$ cat src/rtl/sseg_scan_mux.sv
// Multiplexed N-digit 7-segment scanner with frame-synchronous buffer commit.
// Optional leading-zero suppression when SSEG_LZ_SUPPRESS_EN is defined.
module sseg_scan_mux #(
   parameter int unsigned NUM_DIGITS = 4,
   parameter int unsigned CLK_HZ     = 50000000,
   parameter int unsigned SCAN_HZ    = 10000,
   parameter int unsigned BLANK_CYC  = 64
) (
   input  logic                    clk_50MHz,
   input  logic                    rst,
   input  logic [4*NUM_DIGITS-1:0] digits_in,
   input  logic                    load,
   input  logic [NUM_DIGITS-1:0]   dp_in,
   input  logic [NUM_DIGITS-1:0]   blank_mask,
   output logic [6:0]              sseg,
   output logic                    dp,
   output logic [NUM_DIGITS-1:0]   anode,
   output logic                    frame_done
);

   localparam int unsigned DIV     = CLK_HZ / SCAN_HZ;
   localparam int unsigned CNT_MAX = (DIV > BLANK_CYC) ? DIV : BLANK_CYC;
   localparam int unsigned CNT_W   = (CNT_MAX > 2) ? $clog2(CNT_MAX) : 1;
   localparam int unsigned PTR_W   = $clog2(NUM_DIGITS);
   localparam int unsigned DIG_W   = 4 * NUM_DIGITS;

   typedef enum logic {ST_DRIVE, ST_BLANK} state_t;

   state_t                  state_q, state_d;
   logic [CNT_W-1:0]        cnt_q, cnt_d;
   logic [PTR_W-1:0]        ptr_q, ptr_d;
   logic [DIG_W-1:0]        pend_dig_q, pend_dig_d, disp_dig_q, disp_dig_d;
   logic [NUM_DIGITS-1:0]   pend_dp_q, pend_dp_d, disp_dp_q, disp_dp_d;
   logic [NUM_DIGITS-1:0]   pend_msk_q, pend_msk_d, disp_msk_q, disp_msk_d;
   logic [6:0]              sseg_q, sseg_d;
   logic                    dp_q, dp_d;
   logic [NUM_DIGITS-1:0]   anode_q, anode_d;
   logic                    frame_done_q, frame_done_d;
   logic                    adv_c, wrap_c;
   logic [3:0]              nib_c;
   logic [NUM_DIGITS-1:0]   lz_dark_c;

   function automatic logic [6:0] hex7(input logic [3:0] n);
      case (n)
         4'h0: hex7 = 7'b1000000;
         4'h1: hex7 = 7'b1111001;
         4'h2: hex7 = 7'b0100100;
         4'h3: hex7 = 7'b0110000;
         4'h4: hex7 = 7'b0011001;
         4'h5: hex7 = 7'b0010010;
         4'h6: hex7 = 7'b0000010;
         4'h7: hex7 = 7'b1111000;
         4'h8: hex7 = 7'b0000000;
         4'h9: hex7 = 7'b0010000;
         4'hA: hex7 = 7'b0001000;
         4'hB: hex7 = 7'b0000011;
         4'hC: hex7 = 7'b1000110;
         4'hD: hex7 = 7'b0100001;
         4'hE: hex7 = 7'b0000110;
         default: hex7 = 7'b0001110;
      endcase
   endfunction

   // Slot sequencer: DRIVE for DIV clocks, optional BLANK gap, then next digit.
   always_comb begin
      state_d = state_q;
      cnt_d   = cnt_q + CNT_W'(1);
      ptr_d   = ptr_q;
      adv_c   = 1'b0;
      case (state_q)
         ST_DRIVE: begin
            if (cnt_q == CNT_W'(DIV - 1)) begin
               cnt_d = '0;
               if (BLANK_CYC == 0) adv_c = 1'b1;
               else                state_d = ST_BLANK;
            end
         end
         ST_BLANK: begin
            if (cnt_q == CNT_W'(BLANK_CYC - 1)) begin
               cnt_d   = '0;
               adv_c   = 1'b1;
               state_d = ST_DRIVE;
            end
         end
         default: begin
            cnt_d   = '0;
            state_d = ST_DRIVE;
         end
      endcase
      wrap_c = adv_c && (ptr_q == PTR_W'(NUM_DIGITS - 1));
      if (adv_c) ptr_d = wrap_c ? '0 : ptr_q + PTR_W'(1);
   end

   // A load on the commit clock bypasses straight into the display buffer.
   always_comb begin
      pend_dig_d = load ? digits_in  : pend_dig_q;
      pend_dp_d  = load ? dp_in      : pend_dp_q;
      pend_msk_d = load ? blank_mask : pend_msk_q;
      disp_dig_d = wrap_c ? pend_dig_d : disp_dig_q;
      disp_dp_d  = wrap_c ? pend_dp_d  : disp_dp_q;
      disp_msk_d = wrap_c ? pend_msk_d : disp_msk_q;
   end

`ifdef SSEG_LZ_SUPPRESS_EN
   // Digit k dark when it and every higher nibble are zero; digit 0 always shown.
   always_comb begin
      logic zero_above;
      zero_above = 1'b1;
      lz_dark_c  = '0;
      for (int k = NUM_DIGITS - 1; k >= 1; k--) begin
         zero_above   = zero_above && (disp_dig_q[4*k +: 4] == 4'h0);
         lz_dark_c[k] = zero_above;
      end
   end
`else
   assign lz_dark_c = '0;
`endif

   always_comb begin
      nib_c = 4'h0;
      for (int k = 0; k < NUM_DIGITS; k++)
         if (ptr_q == PTR_W'(k)) nib_c = disp_dig_q[4*k +: 4];
   end

   // Output image of the current state, registered one clock later.
   always_comb begin
      anode_d      = '1;
      sseg_d       = 7'h7F;
      dp_d         = 1'b1;
      frame_done_d = wrap_c;
      if ((state_q == ST_DRIVE) && !disp_msk_q[ptr_q]) begin
         anode_d[ptr_q] = 1'b0;
         sseg_d         = lz_dark_c[ptr_q] ? 7'h7F : hex7(nib_c);
         dp_d           = ~disp_dp_q[ptr_q];
      end
   end

   always_ff @(posedge clk_50MHz or negedge rst) begin
      if (!rst) begin
         state_q      <= ST_DRIVE;
         cnt_q        <= '0;
         ptr_q        <= '0;
         pend_dig_q   <= '0;
         pend_dp_q    <= '0;
         pend_msk_q   <= '0;
         disp_dig_q   <= '0;
         disp_dp_q    <= '0;
         disp_msk_q   <= '0;
         sseg_q       <= 7'h7F;
         dp_q         <= 1'b1;
         anode_q      <= '1;
         frame_done_q <= 1'b0;
      end else begin
         state_q      <= state_d;
         cnt_q        <= cnt_d;
         ptr_q        <= ptr_d;
         pend_dig_q   <= pend_dig_d;
         pend_dp_q    <= pend_dp_d;
         pend_msk_q   <= pend_msk_d;
         disp_dig_q   <= disp_dig_d;
         disp_dp_q    <= disp_dp_d;
         disp_msk_q   <= disp_msk_d;
         sseg_q       <= sseg_d;
         dp_q         <= dp_d;
         anode_q      <= anode_d;
         frame_done_q <= frame_done_d;
      end
   end

   assign sseg       = sseg_q;
   assign dp         = dp_q;
   assign anode      = anode_q;
   assign frame_done = frame_done_q;

endmodule
$ cat config.mk
export PLATFORM = ihp-sg13g2
export DESIGN_NAME = sseg_scan_mux
export DESIGN_NICKNAME = d
export VERILOG_FILES = /design/src/rtl/sseg_scan_mux.sv
export SDC_FILE = /design/constraint.sdc
export NUM_CORES = 1
export LEC_CHECK = 0
export BUFFER_PORTS_ARGS = -buffer_cell sg13g2_buf_4
export CORE_MARGIN = 30
export CORE_UTILIZATION = 57
export CTS_BUF_LIST = sg13g2_buf_8 sg13g2_buf_16
export CTS_CLUSTER_DIAMETER = 100
export DETAILED_ROUTE_END_ITERATION = 12
export PLACE_DENSITY = 0.83
export SYNTH_ARGS = -nofsm -noshare
export SYNTH_HDL_FRONTEND = slang
export SYNTH_SLANG_ARGS = --single-unit
$ cat constraint.sdc
create_clock -name clk_50MHz -period 1.3 [get_ports clk_50MHz]
set_input_delay 0.13 -clock clk_50MHz [delete_from_list [all_inputs] [get_ports clk_50MHz]]
set_output_delay 0.13 -clock clk_50MHz [all_outputs]
set_load 0.02 [all_outputs]
After elaboration in Yosys (flattened, before gate mapping) --
Memory sizes are Yosys's and may differ from the RTL's. Index checks and enable logic that the tools add are counted.
Word-level totals: output and inout port bits 13, memories 1, RAM bits 0, register bits 77, input bits 27, ROM bits 112, latch bits 0
Memories:
- (name not given) | words 16, width 7, rd ports 1, clocked after memory_dff 0, write ports 0, RTL line 44 | case (n)
Cells by class: divide/modulo/power cells 0, equal/unequal tests 5, muxes and demuxes 28, reductions and logical operators 5, bitwise logic cells 3, magnitude comparators 2, shifts and indexed selects 0, $add $sub $neg 2, multiply operators 0
Operators with widths (count):
- 2-to-1 mux 4 bit | 7
- 2-to-1 mux 13 bit | 2
- one-hot mux 13 bit (2 select lines) | 1
- 2-to-1 mux 16 bit | 1
- 2-to-1 mux 7 bit | 2
- adder 13 x 1 -> 13 bit (second input constant) | 1
- == test 13 bit (second input constant) | 1
- == test 13 x 6 -> 1 bit (second input constant) | 1
- 2-to-1 mux 1 bit | 9
- binary-select mux 1 bit (select 2 bit) | 3
- == test 2 bit (second input constant) | 2
- NOT 4 bit | 1
- logical AND 1 bit | 3
- less-than comparator 2 x 3 -> 1 bit (second input constant) | 1
- adder 2 x 1 -> 2 bit (second input constant) | 1
- demux 1 bit (select 2 bit) | 1
- == test 2 x 1 -> 1 bit (second input constant) | 1
- greater-or-equal comparator 2 x 1 -> 1 bit (second input constant) | 1
- logical NOT 2 bit | 1
- 2-to-1 mux 2 bit | 1
- NOT 1 bit | 2
- one-hot mux 1 bit (2 select lines) | 1
- logical NOT 1 bit | 1

Logic depth before layout (Yosys ltp) --
Gate-level depths: netlist (run 1). An unclocked memory read counts as a cell.
depth in word-level cells 8, gate-level depth with buffers 7, depth with buffers taken out 4

Least setup slack after synthesis (run 1) --
OpenSTA, ideal clock, no wires.
path kind reg2reg, start reg cnt_q[0], end reg disp_dig_q[0], data required time 1.182 ns, slack 0.148 ns, cell stages (with the launch flop) 8, data arrival time 1.034 ns, clock period less this slack 1.152 ns, path buffers 3, path through dfrbpq_1 -> and3_1 -> buf_8 -> and4_1 -> nand4_1 -> buf_4 -> buf_8 -> mux2_1
Between the ends: cells in the longest elaborated chain, start to end 4
Ends and longest elaborated chain:
- start, declared | RTL line 30 | logic [CNT_W-1:0] cnt_q, cnt_d;
- start signal, assigned | RTL line 155 | cnt_q <= cnt_d;
- == test 13 x 6 -> 1 bit | RTL line 79 | if (cnt_q == CNT_W'(BLANK_CYC - 1)) begin
- 2-to-1 mux 1 bit | RTL line 79
- 2-to-1 mux 1 bit | RTL line 70 | case (state_q)
- logical AND 1 bit | RTL line 90 | wrap_c = adv_c && (ptr_q == PTR_W'(NUM_DIGITS - 1));
- end signal, assigned | RTL line 160 | disp_dig_q <= disp_dig_d;
- end, declared | RTL line 32 | logic [DIG_W-1:0] pend_dig_q, pend_dig_d, disp_dig_q, disp_dig_d;
No other way between the ends. A chain may end at the register's enable or synchronous reset.

Worst setup path in the final report (run 1) --
start reg cnt_q[9], end reg disp_dig_q[0]
The elaborated chain is that of the path after synthesis.

==> results.yml, run 1 <==
status:
  outcome: "finished with violations"
  violations: "max-fanout violations"
power:
  p_leak_nw: 250
  pwr-share-comb_pct: 4.6
  clkPwrFrac_pct: 41.6
  p_switching_uw: 901
  p_int_mw: 5.31
  powerDensity_mw_per_mm2: 821
  vdd_drop_max_mv: 15.8
  p_sw_share_pct: 14.5
  seqPwrFrac_pct: 53.8
  p_total_mw: 6.21
timing:
  drv_slew: 0
  fin_crit_sh_pct: 96.4
  worst_pin_slew_ns: 0.239
  setup_viol: 0
  finalSetupTns_ns: 0
  fmax_mhz: 798
  hold_viol: 0
  fanout_violations: 1
  slew-limit-headroom_pct: 90.5
  period_needed_ns: 1.25
  skew_ns: 0.00447
routing:
  drt_pre_antenna_iters: 4
  drt_iter0_markers: 123
  wl_per_cell_um: 28.3
  drc: 0
  ant_nets: 0
  wl_mm: 9.49
  avgViaCountPerCell: 6.21
  vias: 2079
yosys:
  synth_top_area_share_pct: 62.9
  synthFlopType: "dfrbpq_1"
  ys_top_cells_by_count: "dfrbpq_1, mux2_1, inv_1"
  synth_top_cell_by_area: "dfrbpq_1"
  ys_ff_latch: 77
  synth_most_common_cell: "dfrbpq_1"
  synth_area_leaders: "dfrbpq_1, mux2_1, mux4_1"
  ys_types: 27
  synth-warning-count: 1
  syn_area_per_cell_um2: 24.4
  synth_cells: 246
  ys_seq_area_share_pct: 62.9
  syn_area_mm2: 0.00600
  syn-num-nets: 273
floorplanning:
  rows: 27
  dieWidth_um: 163
  taps: 0
  die_area_mm2: 0.0264
  die_y_um: 163
  coreArea_mm2: 0.0104
  ios: 40
  start_util_pct: 57.5
run:
  drv_cap: 0
clocking:
  cts_tree: "done"
  path_clk_slew_ns: 0.03
  h-tree-depth: 4
  cts-root-buf: "buf_8"
  cts_buffers: 17
  clock_latency_ns: 0.29
  cts_sinks: 77
  cts_buffer_depth: 2
hold_path:
  hp-class: "input pin to register"
global_routing:
  grtUsageTotal_pct: 5.21
  grt_overflow: 0
  grt_pass1_wl_mm: 14.9
  grt_pass1_vias: 2241
  grt_max_degree: 17
  antenna_found_initial: 0
place:
  place.port_buffers: 39
  dp.cells: 311
  place_congestion: 0.486
  hpwl_mm: 7.19
critical_path:
  start_kind: "register"
  critical-path-max-stage-delay_ns: 0.21
  worst-setup-path-type: "register to register"
  cp.arrival_ns: 1.42
  slowest_stage: "dfrbpq_1"
  path_cells: "nor4_1 -> and4_1 -> nand4_1 -> buf_2 -> buf_8 -> buf_8 -> mux2_1"
  critPathMaxFanout: 7
  cp.required_ns: 1.47
  endpoint_kind: "register"
  crit_top_cell: "buf_8"
final_layout:
  register_area_mm2: 0.00377
  final_util_pct: 72.6
  final_nets: 361
  num_antenna_cells: 0
  drive_gt1_share_pct: 20.3
  fin_cells: 335
  multi_input_area_mm2: 0.00196
  areaGrowthSynthToFinish_pct: 26.3
  n_fill_cell: 409
sequential cells by signal (all words and copies together) (netlist names):
name	cells
disp_dig_q	16
pend_dig_q	16
cnt_q	13
sseg	7
anode	4
disp_dp_q	4
disp_msk_q	4
pend_dp_q	4
pend_msk_q	4
ptr_q	2
dp	1
frame_done	1
state_q	1
placed cells by master, fill, tap and decap left out, drive strengths merged:
cell type | Yosys | final
buf | 12 | 98
dfrbpq | 77 | 77
mux2 | 49 | 49
inv | 21 | 24
xnor2 | 9 | 9
nor2 | 8 | 8
o21ai | 7 | 7
nor3 | 7 | 7
nand2 | 7 | 7
mux4 | 6 | 6
a21oi | 5 | 5
xor2 | 5 | 5
nor4 | 5 | 5
nand3 | 5 | 5
and3 | 4 | 4
nand2b | 4 | 4
and2 | 3 | 3
and4 | 3 | 3
nand4 | 3 | 3
or2 | 2 | 2
a221oi | 1 | 1
nor2b | 1 | 1
or3 | 1 | 1
a21o | 1 | 1
per-stage QoR:
stage / setup slack (ns) / hold slack, ns / cell area [um2]
final: 0.0463 / 0.0472 / 7570
after detailed placement: 0.0272 / 0.274 / 6770
after global placement: 0.121 / 0.268 / 6770
after floorplan: 0.148 / 0.227 / 6000
after CTS: 0.0108 / 0.0170 / 7540
after global routing: -0.00746 / 0.0235 / 7570
area by class of cell:
type / instances / area share [%]
sequential: 77 / 49.8
multi-input combinational: 136 / 25.9
timing repair buffer: 81 / 12.7
clock buffer: 17 / 9.89
inverter: 21 / 1.51
clock inverter: 3 / 0.216
repair_timing:
item	4_1_cts	5_1_grt
hold buffers	0	0
gates resized for setup	0	1
endpoints found under the setup margin	5	19
setup buffers	0	4
pin swaps	1	0
metal layers:
metal | vias up | wire length, um | track usage, %
Metal1 | 1103 | - | -
Metal2 | 924 | 5260 | 13.7
Metal3 | 52 | 3920 | 7.68
Metal4 | 0 | 309 | 0.103
Metal5 | - | 0 | 0
power by group through the flow:
stage          logic (mW)  registers, mW  clock network (mW)
4_1_cts             0.295           3.34                2.63
5_1_grt             0.318           3.35                2.72
2_1_floorplan       0.144           3.36                   0
6_report            0.288           3.34                2.59
3_5_place_dp        0.289           3.37                   0
3_3_place_gp        0.282           3.36                   0
worst max-delay path, delay by kind of cell, from the launching register on:
| family | cells | cell delay [ns] |
|---|---|---|
| AND/OR/NAND/NOR | 3 | 0.48 |
| buffers and inverters | 3 | 0.29 |
| flip-flops | 1 | 0.21 |
| multiplexers | 1 | 0.14 |
worst paths after layout:
kind | cells after the start | to | from | slack (ns)
worst max-delay path | 7 | disp_dig_q[0] | cnt_q[9] | 0.05
worst min-delay path | 2 | pend_dp_q[2] | dp_in[2] | 0.05
worst max register to register | 7 | disp_dig_q[0] | cnt_q[9] | 0.05
worst min register to register | 1 | cnt_q[2] | cnt_q[2] | 0.28
max in group asynchronous | 3 | sseg[4] | rst | 0.84
min in group asynchronous | 1 | cnt_q[0] | rst | 0.06
cell families (layout without fill, tap and decap cells):
family | Yosys count | after routing | synth area share [%]
XOR/XNOR | 14 | 14 | 3.39
buffers and inverters | 33 | 122 | 4.42
AND/OR/NAND/NOR | 53 | 53 | 8.38
flip-flops | 77 | 77 | 62.9
multiplexers | 55 | 55 | 18.6
AO/OA/AOI/OAI | 14 | 14 | 2.27
Note: power is estimated with default switching activity, not from simulation.
==> run 2, diff against run 1 <==
CAP_MARGIN = 30   (was not set)
CORE_UTILIZATION = 51   (was 57)
PLACE_DENSITY = 0.79   (was 0.83)
clock period = 1.1 ns   (was 1.3 ns; I/O delays follow)
==> results.yml, run 2 (synthesis results as in run 1) <==
critical_path:
  endpoint_kind: "register"
  cp.arrival_ns: 1.29
  worst-setup-path-type: "register to register"
  critPathMaxFanout: 5
  cp.required_ns: 1.27
  start_kind: "register"
floorplanning:
  start_util_pct: 52.5
  dieWidth_um: 168
  die_area_mm2: 0.0284
  coreArea_mm2: 0.0114
  rows: 28
  die_y_um: 168
  taps: 0
  ios: 40
routing:
  avgViaCountPerCell: 5.89
  vias: 2186
  drt_iter0_markers: 88
  wl_per_cell_um: 27.6
  wl_mm: 10.3
  drc: 0
  ant_nets: 0
  drt_pre_antenna_iters: 4
timing:
  fin_crit_sh_pct: 103
  worst_slack_ns: -0.0288
  hold_viol: 0
  slew-limit-headroom_pct: 90.8
  period_needed_ns: 1.13
  fmax_mhz: 886
  setup_viol: 11
  drv_slew: 0
  worst_pin_slew_ns: 0.231
  skew_ns: 0.0154
  fanout_violations: 1
  rsz0062_at_grt: "yes"
global_routing:
  grt_max_degree: 17
  grt_pass1_wl_mm: 15.7
  grtUsageTotal_pct: 5.03
  antenna_found_initial: 0
  grt_pass1_vias: 2319
  grt_overflow: 0
place:
  place.port_buffers: 39
  hpwl_mm: 7.26
  dp.cells: 324
  place_congestion: 0.495
clocking:
  h-tree-depth: 4
  cts_tree: "done"
  cts_buffer_depth: 2
  cts_sinks: 77
  cts-root-buf: "buf_8"
  path_clk_slew_ns: 0.03
  clock_latency_ns: 0.30
  cts_buffers: 17
power:
  vdd_drop_max_mv: 9.68
  powerDensity_mw_per_mm2: 937
  p_total_mw: 7.47
  p_leak_nw: 291
final_layout:
  mostFrequentLayoutCells: "dfrbpq_1, mux2_1, buf_4"
  largestRegisters: "disp_dig_q x16, pend_dig_q x16, cnt_q x13"
  final_common_cell: "dfrbpq_1"
  fin_cells: 371
  drive_gt1_share_pct: 24.5
  areaGrowthSynthToFinish_pct: 32.9
  n_fill_cell: 475
  num_antenna_cells: 0
  final_nets: 386
run:
  drv_cap: 0
status:
  violations: "max-fanout violations, negative setup slack"
  outcome: "finished with violations"
hold_path:
  hp-class: "input pin to register"
## run 2: cell count changes in the layout (fill, tap and decap cells not counted), moves of 2 or more
cell,delta
buf_1,+9
buf_2,+8
buf_4,+3
buf_8,-2
dfrbpq_1,-6
dfrbpq_2,+6
dlygate4sd3_1,+6
inv_1,+10
nor3_1,-3
nor3_2,+3
nor4_1,-2
nor4_2,+2
## run 2: metrics by stage
stage | TNS [ns] | utilization (%) | area [um2] | worst slack (ns) | hold WS, ns
floorplan | -0.132 | - | 6050 | -0.00722 | 0.207
global placement | 0 | 60.0 | 6860 | 0.0166 | 0.251
detailed placement | -1.44 | 60.0 | 6860 | -0.0814 | 0.263
CTS | -0.128 | 68.1 | 7790 | -0.0311 | 0.00419
global route | -1.15 | 69.7 | 7970 | -0.0899 | 0.00469
finish | -0.106 | 69.7 | 7970 | -0.0288 | 0.0285
## run 2: final timing paths
| check | startpoint | endpoint | slack, ns | cells after the start |
|---|---|---|---|---|
| min | digits_in[5] | pend_dig_q[5] | 0.03 | 2 |
| min reg2reg | cnt_q[2] | cnt_q[2] | 0.29 | 1 |
| min in group asynchronous | rst | frame_done | 0.39 | 2 |
| max reg2reg | cnt_q[2] | disp_dig_q[1] | -0.03 | 6 |
| max in group asynchronous | rst | cnt_q[1] | 0.30 | 4 |
| max | cnt_q[2] | disp_dig_q[1] | -0.03 | 6 |
## run 2: timing repair
| action | CTS | global route |
|---|---|---|
| setup buffers | 6 | 4 |
| pin swaps | 3 | 8 |
| setup endpoints to repair | 31 | 33 |
| gates resized for setup | 12 | 10 |
| hold buffers | 0 | 6 |
| hold endpoints to repair | 0 | 7 |
## run 2: critical path: stages (launching register included)
cell and delay (ns):
dfrbpq_2 0.19, and3_1 0.14, and4_1 0.19, nand4_1 0.11, buf_4 0.13, buf_4 0.10, mux2_1 0.14
## run 2: area by class of cell
type / instances / area, um2 / area share, %
sequential: 77 / 3780 / 47.5
multi-input combinational: 136 / 2010 / 25.2
clock buffer: 17 / 749 / 9.40
inverter: 21 / 116 / 1.46
clock inverter: 14 / 76.2 / 0.956
timing repair buffer: 106 / 1240 / 15.5
## run 2: layer usage
layer	vias to the layer above	track usage [%]	wire (um)	part of all wire, %
Metal5	-	0	0	0
Metal1	1159	-	-	-
Metal3	35	7.66	4250	41
Metal2	992	13.1	5870	57
Metal4	0	0	128	1.2
## run 2: power by group
part	switching [mW]	internal (mW)	total, mW
clock	0.943	2.21	3.16
combinational	0.160	0.201	0.361
sequential	0.0384	3.92	3.95
==> run 3, diff against run 2 <==
ABC_AREA = 1   (was not set)
CORE_UTILIZATION = 53   (was 51)
CTS_BUF_LIST = sg13g2_buf_4 sg13g2_buf_8   (was sg13g2_buf_8 sg13g2_buf_16)
PLACE_DENSITY = 0.81   (was 0.79)
==> results.yml, run 3 <==
yosys:
  syn_area_per_cell_um2: 16.0
  ys_seq_area_share_pct: 60.7
  synth_top_area_share_pct: 60.7
  synth-warning-count: 1
  ys_types: 26
  syn_area_mm2: 0.00622
  ys_ff_latch: 77
  synth_top_cell_by_area: "dfrbpq_1"
  synth_most_common_cell: "inv_1"
  ys_top_cells_by_count: "inv_1, dfrbpq_1, nand2_1"
  synth_area_leaders: "dfrbpq_1, nand2_1, inv_1"
  syn-num-nets: 416
  synthFlopType: "dfrbpq_1"
  synth_cells: 389
final_layout:
  final_util_pct: 72.1
  areaGrowthSynthToFinish_pct: 32.6
  n_fill_cell: 521
  largestRegisters: "disp_dig_q x16, pend_dig_q x16, cnt_q x13"
  fin_cells: 540
  multi_input_area_mm2: 0.00197
  drive_gt1_share_pct: 25.7
  design_area_mm2: 0.00824
  final_common_cell: "inv_1"
  final_nets: 554
  mostFrequentLayoutCells: "inv_1, dfrbpq_1, buf_1"
  num_antenna_cells: 0
  register_area_mm2: 0.00378
floorplanning:
  taps: 0
  dieWidth_um: 168
  die_area_mm2: 0.0283
  die_y_um: 168
  ios: 40
  start_util_pct: 54.4
  rows: 28
  coreArea_mm2: 0.0114
timing:
  fanout_violations: 1
  finalSetupTns_ns: -2.08
  slew-limit-headroom_pct: 91.4
  rsz0062_at_grt: "yes"
  worst_pin_slew_ns: 0.215
  period_needed_ns: 1.23
  skew_ns: 0.00658
  worst_slack_ns: -0.129
  setup_viol: 31
  fin_crit_sh_pct: 112
  drv_slew: 0
  hold_viol: 0
  fmax_mhz: 813
  hold_slack_ns: 0.0242
critical_path:
  start_kind: "register"
  critPathMaxFanout: 4
  critical-path-max-stage-delay_ns: 0.19
  endpoint_kind: "register"
  path_cells: "nand2_2 -> nor2_2 -> inv_2 -> nor3_2 -> nand4_1 -> nor2b_2 -> nand2_2 -> buf_2 -> buf_2 -> o21ai_1"
  reg2reg_from: "cnt_q[0]"
  cp.arrival_ns: 1.42
  slowest_stage: "dfrbpq_2"
  timing.critical_path.buf_inv: 3
  cp.required_ns: 1.29
  crit_start: "cnt_q[0]"
  r2r_slack_ns: -0.13
  path_delay_family: "simple AND/OR/NAND/NOR gates"
  worst-setup-path-type: "register to register"
place:
  place.port_buffers: 39
  hpwl_mm: 8.23
  pre_cts_slack_ns: -0.159
  dp.cells: 483
  place_congestion: 0.500
  placed_cell_area_mm2: 0.00722
hold_path:
  hp-start: "blank_mask[2]"
  hp-class: "input pin to register"
routing:
  vias: 2925
  drc: 0
  drt_iter0_markers: 183
  wl_per_cell_um: 21.5
  avgViaCountPerCell: 5.42
  drt_pre_antenna_iters: 4
  ant_nets: 0
  wl_mm: 11.6
clocking:
  cts_tree: "done"
  cts-root-buf: "buf_4"
  cts_buffers: 17
  cts_sinks: 77
  path_clk_slew_ns: 0.03
  clock_latency_ns: 0.33
  cts_buffer_depth: 2
  h-tree-depth: 4
global_routing:
  grt_overflow: 0
  grt_max_degree: 17
  grt_pass1_vias: 2917
  grt_pass1_wl_mm: 17.5
  antenna_found_initial: 0
  grtUsageTotal_pct: 5.35
power:
  vdd_drop_max_mv: 5.97
  p_leak_nw: 263
  p_total_mw: 5.82
  powerDensity_mw_per_mm2: 707
status:
  violations: "max-fanout violations, negative setup slack"
  outcome: "finished with violations"
run:
  drv_cap: 0
==> run 3: cell type report <==
type | instances | area share (%)
multi-input combinational | 209 | 23.9
clock buffer | 17 | 4.76
inverter | 93 | 6.54
timing repair buffer | 129 | 17.9
clock inverter | 15 | 0.991
sequential | 77 | 45.9
==> run 3: worst paths after layout <==
kind                                  endpoint  cells past startpoint
min in group asynchronous       pend_dig_q[11]                      2
worst min register to register   disp_dig_q[5]                      2
worst max-delay path             disp_dig_q[3]                     10
worst max register to register   disp_dig_q[3]                     10
worst min-delay path             pend_msk_q[2]                      5
max in group asynchronous              state_q                      4
==> run 3: kinds of logic after synthesis <==
family	share of synthesized area, %
flops	60.7
xor+xnor	1.40
buf+inv	10.0
compound gates	11.4
simple gates	16.5
==> run 3: where the power goes <==
part	internal [mW]	switching, mW
Clock	1.14	0.766
Combinational	0.0829	0.109
Sequential	3.72	0.0132
==> run 3: routing by layer <==
layer	up-vias	GRT usage, %	wire (um)
Metal3	80	8.35	4710
Metal1	1549	-	-
Metal5	-	0	0
Metal4	0	0	446
Metal2	1296	13.6	6430
==> run 3: worst min-delay path: stages <==
cell     delay [ns]
buf_4          0.06
nand2_1        0.03
inv_1          0.03
a21oi_1        0.06
inv_1          0.04
==> run 3: repair_timing <==
item,in CTS,in global routing
pin swaps,10,17
gates cloned,0,0
endpoints found under the hold margin,3,0
setup buffers,10,17
resized for setup,20,49
hold buffers,1,0
endpoints found under the setup margin,37,47
